## src/rtl/snek_input_ctrl_if.sv

```systemverilog
// snek_input_ctrl_if: button/step inputs and direction/press outputs of the snek input stage
interface snek_input_ctrl_if;
   logic [3:0] buttons;
   logic       step;
   logic       game_rst;
   logic [1:0] dir;
   logic [3:0] pressed;
   logic [3:0] press_pulse;
   logic       any_press;
   modport master (output buttons, step, game_rst, input dir, pressed, press_pulse, any_press);
   modport slave (input buttons, step, game_rst, output dir, pressed, press_pulse, any_press);
endinterface

```

## src/rtl/snek_input_ctrl.sv

```systemverilog
// snek_input_ctrl: sync + debounce buttons, turn presses into a tick-committed, non-reversing direction
module snek_input_ctrl #(
   parameter int DEBOUNCE_CYCLES = 250000,
   parameter int CNT_W           = 20
) (
   input logic               clk,
   input logic               rst,
   snek_input_ctrl_if.slave  bus
);
   logic [3:0]       r_sync1, r_sync2, r_pressed, r_pulse;
   logic             r_any;
   logic [CNT_W-1:0] r_cnt [4];
   logic [3:0]       w_mismatch, w_toggle, w_rise;
   logic             r_pend_vld;
   logic [1:0]       r_pend_code, r_dir;
   logic             w_req_vld, w_accept;
   logic [1:0]       w_req_code;

   assign w_mismatch = r_sync2 ^ r_pressed;
   assign w_rise     = w_toggle & ~r_pressed;

   for (genvar g = 0; g < 4; g++) begin : g_deb
      assign w_toggle[g] = w_mismatch[g] && (r_cnt[g] == CNT_W'(DEBOUNCE_CYCLES - 1));
      always_ff @(posedge clk)
         if (rst || !w_mismatch[g] || w_toggle[g]) r_cnt[g] <= '0;
         else r_cnt[g] <= r_cnt[g] + CNT_W'(1);
   end

   always_ff @(posedge clk)
      if (rst) begin
         r_sync1   <= '0;
         r_sync2   <= '0;
         r_pressed <= '0;
         r_pulse   <= '0;
         r_any     <= 1'b0;
      end else begin
         r_sync1   <= bus.buttons;
         r_sync2   <= r_sync1;
         r_pressed <= r_pressed ^ w_toggle;
         r_pulse   <= w_rise;
         r_any     <= |w_rise;
      end

   // priority left > right > up > down
   assign w_req_vld  = |r_pulse;
   assign w_req_code = r_pulse[1] ? 2'd0 : r_pulse[0] ? 2'd1 : r_pulse[2] ? 2'd2 : 2'd3;
   assign w_accept   = bus.step && r_pend_vld && (r_pend_code != (r_dir ^ 2'b01));

   always_ff @(posedge clk)
      if (rst) begin
         r_dir       <= 2'd0;
         r_pend_vld  <= 1'b0;
         r_pend_code <= 2'd0;
      end else if (bus.game_rst) begin
         r_dir      <= 2'd0;
         r_pend_vld <= 1'b0;
      end else begin
         if (w_accept) r_dir <= r_pend_code;
         // a fresh request survives a same-edge step; the step consumed the old pending
         if (w_req_vld) begin
            r_pend_vld  <= 1'b1;
            r_pend_code <= w_req_code;
         end else if (bus.step) r_pend_vld <= 1'b0;
      end

   assign bus.dir         = r_dir;
   assign bus.pressed     = r_pressed;
   assign bus.press_pulse = r_pulse;
   assign bus.any_press   = r_any;
endmodule

```

## src/flat_wrapper.sv

```systemverilog
// flat-port wrapper written by rule: the top's interface ports become plain ports
module snek_input_ctrl_flat 
#(
   parameter int DEBOUNCE_CYCLES = 250000,
   parameter int CNT_W           = 20
)
  (clk, rst, bus_buttons, bus_step, bus_game_rst, bus_dir, bus_pressed, bus_press_pulse, bus_any_press);
  snek_input_ctrl_if bus_i ();
  input logic clk;
  input logic rst;
  input wire logic [$bits(bus_i.buttons)-1:0] bus_buttons;
  input wire logic [$bits(bus_i.step)-1:0] bus_step;
  input wire logic [$bits(bus_i.game_rst)-1:0] bus_game_rst;
  output wire logic [$bits(bus_i.dir)-1:0] bus_dir;
  output wire logic [$bits(bus_i.pressed)-1:0] bus_pressed;
  output wire logic [$bits(bus_i.press_pulse)-1:0] bus_press_pulse;
  output wire logic [$bits(bus_i.any_press)-1:0] bus_any_press;
  assign bus_i.buttons = bus_buttons;
  assign bus_i.step = bus_step;
  assign bus_i.game_rst = bus_game_rst;
  assign bus_dir = bus_i.dir;
  assign bus_pressed = bus_i.pressed;
  assign bus_press_pulse = bus_i.press_pulse;
  assign bus_any_press = bus_i.any_press;
  snek_input_ctrl #(.DEBOUNCE_CYCLES(DEBOUNCE_CYCLES), .CNT_W(CNT_W)) u_core (.clk(clk), .rst(rst), .bus(bus_i));
endmodule
```

## config.mk

```make
export PLATFORM = ihp-sg13g2
export DESIGN_NAME = snek_input_ctrl_flat
export DESIGN_NICKNAME = d
export VERILOG_FILES = /design/src/rtl/snek_input_ctrl_if.sv /design/src/rtl/snek_input_ctrl.sv /design/src/flat_wrapper.sv
export SDC_FILE = /design/constraint.sdc
export NUM_CORES = 1
export LEC_CHECK = 0
export BUFFER_PORTS_ARGS = -buffer_cell sg13g2_buf_2
export CORE_AREA = 22 22 156 159
export DETAILED_ROUTE_END_ITERATION = 7
export DIE_AREA = 0 0 178 181
export PLACE_DENSITY = 0.72
export SLEW_MARGIN = 40
export SYNTH_ARGS = -nofsm -noshare
export SYNTH_HDL_FRONTEND = slang
export SYNTH_SLANG_ARGS = --single-unit
```

## constraint.sdc

```tcl
create_clock -name clk -period 1.5 [get_ports clk]
set_input_delay 0.075 -clock clk [delete_from_list [all_inputs] [get_ports clk]]
set_output_delay 0.075 -clock clk [all_outputs]
set_load 0.005 [all_outputs]
```

==> flow_results.xml <==
<?xml version="1.0" encoding="UTF-8"?>
<metrics>
  <group name="run_status">
    <metric name="outcome" unit="">complete, but fails checks</metric>
    <metric name="violations" unit="">fanout limit</metric>
  </group>
  <group name="floorplan">
    <metric name="initial_utilization" unit="">0.482</metric>
    <metric name="placementRows" unit="">36</metric>
    <metric name="pin_count" unit="">19</metric>
    <metric name="floorplan.die_area" unit="µm²">32200</metric>
    <metric name="die-height" unit="µm">181</metric>
    <metric name="design.core.area" unit="µm²">18200</metric>
    <metric name="nWellTaps" unit="">0</metric>
    <metric name="floorplan.die.width" unit="µm">178</metric>
  </group>
  <group name="logic_synthesis">
    <metric name="ys_seq_elements" unit="">102</metric>
    <metric name="synth_top_cell_area_share" unit="">0.569</metric>
    <metric name="synthMuxAreaShare" unit="">0.00207</metric>
    <metric name="synth_top_cells_by_area" unit="">dfrbpq_1, xor2_1, nor2_1, xnor2_1, nand3_1</metric>
    <metric name="post_synth_xor_area_fraction" unit="">0.140</metric>
    <metric name="synth.cells.most_frequent" unit="">dfrbpq_1, nor2_1, xor2_1</metric>
    <metric name="cells_after_synthesis" unit="">472</metric>
    <metric name="syn-cell-area" unit="µm²">8790</metric>
    <metric name="average_cell_area_after_synthesis" unit="µm²">18.6</metric>
    <metric name="post_synth_and_or_nand_nor_area_fraction" unit="">0.245</metric>
    <metric name="yosysTopAreaCell" unit="">dfrbpq_1</metric>
    <metric name="total_of_warnings_raised_by_yosys" unit="">1</metric>
    <metric name="yosys.cell_types.count" unit="">31</metric>
    <metric name="yosysSeqAreaShare" unit="">0.569</metric>
    <metric name="synthMostInstantiatedCell" unit="">dfrbpq_1</metric>
    <metric name="yosys_most_used_dff" unit="">dfrbpq_1</metric>
    <metric name="synth_compound_gate_area_share" unit="">0.00785</metric>
    <metric name="main_combinational_cell_family_by_area_after_synthesis" unit="">simple AND/OR/NAND/NOR gates</metric>
  </group>
  <group name="place">
    <metric name="gp_congestion" unit="">0.475</metric>
    <metric name="place_worst_setup_slack" unit="ns">0.135</metric>
    <metric name="port_buffers" unit="">18</metric>
    <metric name="place.detailed.instances" unit="">582</metric>
    <metric name="dpl.hpwl" unit="µm">8650</metric>
  </group>
  <group name="finish">
    <metric name="layout.filler_cells" unit="">981</metric>
    <metric name="n_antenna_cell" unit="">0</metric>
    <metric name="syn2layout_area_growth" unit="%">15.4</metric>
    <metric name="fin_nets" unit="">617</metric>
    <metric name="drive_above_1_share" unit="">0.0762</metric>
    <metric name="fin_util" unit="">0.556</metric>
    <metric name="final-instance-count-excl-fill" unit="">617</metric>
  </group>
  <group name="critical_path">
    <metric name="startpoint_type" unit="">flop</metric>
    <metric name="worstSetupPathType" unit="">flop to flop</metric>
    <metric name="wp_data_arrival" unit="ns">1.58</metric>
    <metric name="setup.worst_path.end_class" unit="">flop</metric>
    <metric name="critical_path_peak_fanout" unit="">8</metric>
    <metric name="r2r_setup_slack" unit="ns">0.14</metric>
    <metric name="worst_ep_required_time" unit="ns">1.72</metric>
  </group>
  <group name="detailed_routing">
    <metric name="drt_first_pass_iters" unit="">4</metric>
    <metric name="detail_route.iter0.violations" unit="">189</metric>
    <metric name="route.vias.total" unit="">3253</metric>
    <metric name="avgRoutedWirePerCell" unit="µm">18.4</metric>
    <metric name="remaining_drc_errors" unit="">0</metric>
    <metric name="finalWirelength" unit="µm">11400</metric>
    <metric name="routed_antenna_nets" unit="">0</metric>
    <metric name="vias_per_cell" unit="">5.27</metric>
  </group>
  <group name="power_and_ir_drop">
    <metric name="vdd_ir_drop_max" unit="µV">4570</metric>
    <metric name="sequentialPowerShare" unit="">0.702</metric>
    <metric name="comb_power_frac" unit="">0.015</metric>
    <metric name="intPower" unit="mW">4.54</metric>
    <metric name="pwr-share-clk" unit="">0.283</metric>
    <metric name="powerDensity" unit="nW/µm²">519</metric>
    <metric name="static-leakage-power" unit="nW">546</metric>
    <metric name="p_switching" unit="mW">0.718</metric>
    <metric name="power.share.switching" unit="">0.137</metric>
  </group>
  <group name="global_route">
    <metric name="grt_max_degree" unit="">17</metric>
    <metric name="grt_pass1_vias" unit="">3339</metric>
    <metric name="grt_first_pass_wirelength" unit="µm">19200</metric>
    <metric name="grt_overflow_total" unit="">0</metric>
    <metric name="initial_antenna_violation_count" unit="">0</metric>
    <metric name="grt_use_total" unit="">0.0512</metric>
  </group>
  <group name="cts">
    <metric name="cts_max_level" unit="">4</metric>
    <metric name="clk_transition_reported_paths" unit="ns">0.04</metric>
    <metric name="cts.root.buffer_cell" unit="">buf_4</metric>
    <metric name="cts_tree" unit="">built</metric>
    <metric name="clock_tree.buffer_depth" unit="">2</metric>
    <metric name="clock_sink_count" unit="">102</metric>
    <metric name="clock_latency_on_the_worst_skew_pair" unit="ns">0.34</metric>
    <metric name="tritoncts_buffer_count" unit="">17</metric>
  </group>
  <group name="timing">
    <metric name="setup_slack" unit="ns">0.141</metric>
    <metric name="timing.final.crit_share" unit="">0.906</metric>
    <metric name="slew_violations" unit="">0</metric>
    <metric name="fmaxAchievable" unit="MHz">736</metric>
    <metric name="fin_setup_tns" unit="ns">0</metric>
    <metric name="post-route-min-period" unit="ns">1.36</metric>
    <metric name="worst-slew-pin-transition" unit="ns">0.397</metric>
    <metric name="hold_ws" unit="ns">0.258</metric>
    <metric name="rsz0062_at_grt" unit="">false</metric>
    <metric name="max_fanout_violation_count" unit="">1</metric>
    <metric name="relSlewSlack" unit="">0.842</metric>
    <metric name="worst_skew" unit="ns">0.00624</metric>
    <metric name="final-hold-violation-count" unit="">0</metric>
    <metric name="timing.final.setup_violations" unit="">0</metric>
  </group>
  <group name="hold_path">
    <metric name="timing.hold.worst.class" unit="">flop to flop</metric>
  </group>
  <group name="run">
    <metric name="maxCapViolCount" unit="">0</metric>
  </group>
</metrics>
-- flip-flops by register name, summed over array words and instances (netlist names), 2 cells and up --
signal                  count
u_core.bus.dir              2
u_core.bus.pressed          4
u_core.r_sync1              4
u_core.r_pend_code          2
u_core.r_cnt               80
u_core.bus.press_pulse      4
u_core.r_sync2              4
-- kinds of logic after synthesis --
group | Yosys count
xor+xnor | 85
flops | 102
buf+inv | 37
other cells | 1
mux | 1
compound gates | 6
simple gates | 240
-- area by class of cell --
type | instances | area [µm²] | share of cell area
Sequential cell | 102 | 5000 | 0.493
Tie cell | 102 | 740 | 0.0730
Timing Repair Buffer | 40 | 405 | 0.0399
Multi-Input combinational cell | 332 | 3470 | 0.343
Clock inverter | 10 | 54.4 | 0.00537
Clock buffer | 17 | 392 | 0.0387
Inverter | 14 | 76.2 | 0.00752
-- metrics by stage --
stage | area [µm²] | power (mW)
finish | 10100 | 5.26
global route | 10100 | 5.41
CTS | 10100 | 5.30
detailed placement | 9560 | 3.80
global placement | 9560 | 3.80
floorplan | 9520 | 3.79
-- worst max-delay path, cell delays in order (launching register included) --
cell and delay, ns:
dfrbpq_1 0.21, or4_1 0.21, nor4_1 0.19, nand4_1 0.24
nand2_1 0.17, buf_2 0.16, nor2_1 0.06
-- metal layers --
layer	track usage	wire [µm]	up-vias
Metal1	-	-	1825
Metal2	0.133	6620	1386
Metal3	0.0773	4610	42
Metal4	0	124	0
Metal5	0	0	-
-- power groups by stage --
stage / clock network (mW) / logic [mW] / registers [mW]
global route: 1.63 / 0.0927 / 3.69
CTS: 1.53 / 0.0773 / 3.69
detailed placement: 0 / 0.0660 / 3.73
finish: 1.49 / 0.0806 / 3.69
global placement: 0 / 0.0651 / 3.73
floorplan: 0 / 0.0558 / 3.73
-- layout by cell type (no fill, tap or decap), types with 4 or more instances in the layout --
cell type,netlist,final
or2_1,5,5
nand2b_1,5,5
nor2b_1,14,14
tiehi,1,102
nor2_1,99,99
inv_1,14,24
nor4_2,4,4
buf_2,7,23
nand3_1,26,26
nand2_1,29,29
buf_8,2,16
buf_1,11,9
nor3_1,5,5
xor2_1,51,51
nor4_1,11,11
and4_1,10,10
nand4_1,21,21
and3_1,5,5
dfrbpq_1,102,102
dlygate4sd3_1,0,8
xnor2_1,34,34
-- repair_timing --
item,in CTS,in global routing
setup endpoints to repair,0,3
resized for setup,0,1
setup buffers,0,0
hold endpoints to repair,10,0
hold buffers,8,0
-- worst paths after layout --
check,start,to,cells past startpoint
setup reg to reg,u_core.r_cnt[0][5],u_core.r_cnt[0][7],6
hold / removal,u_core.r_sync1[2],u_core.r_sync2[2],1
setup / recovery,u_core.r_cnt[0][5],u_core.r_cnt[0][7],6
hold reg to reg,u_core.r_sync1[2],u_core.r_sync2[2],1
No activity file was read; power rests on OpenSTA's default activity.
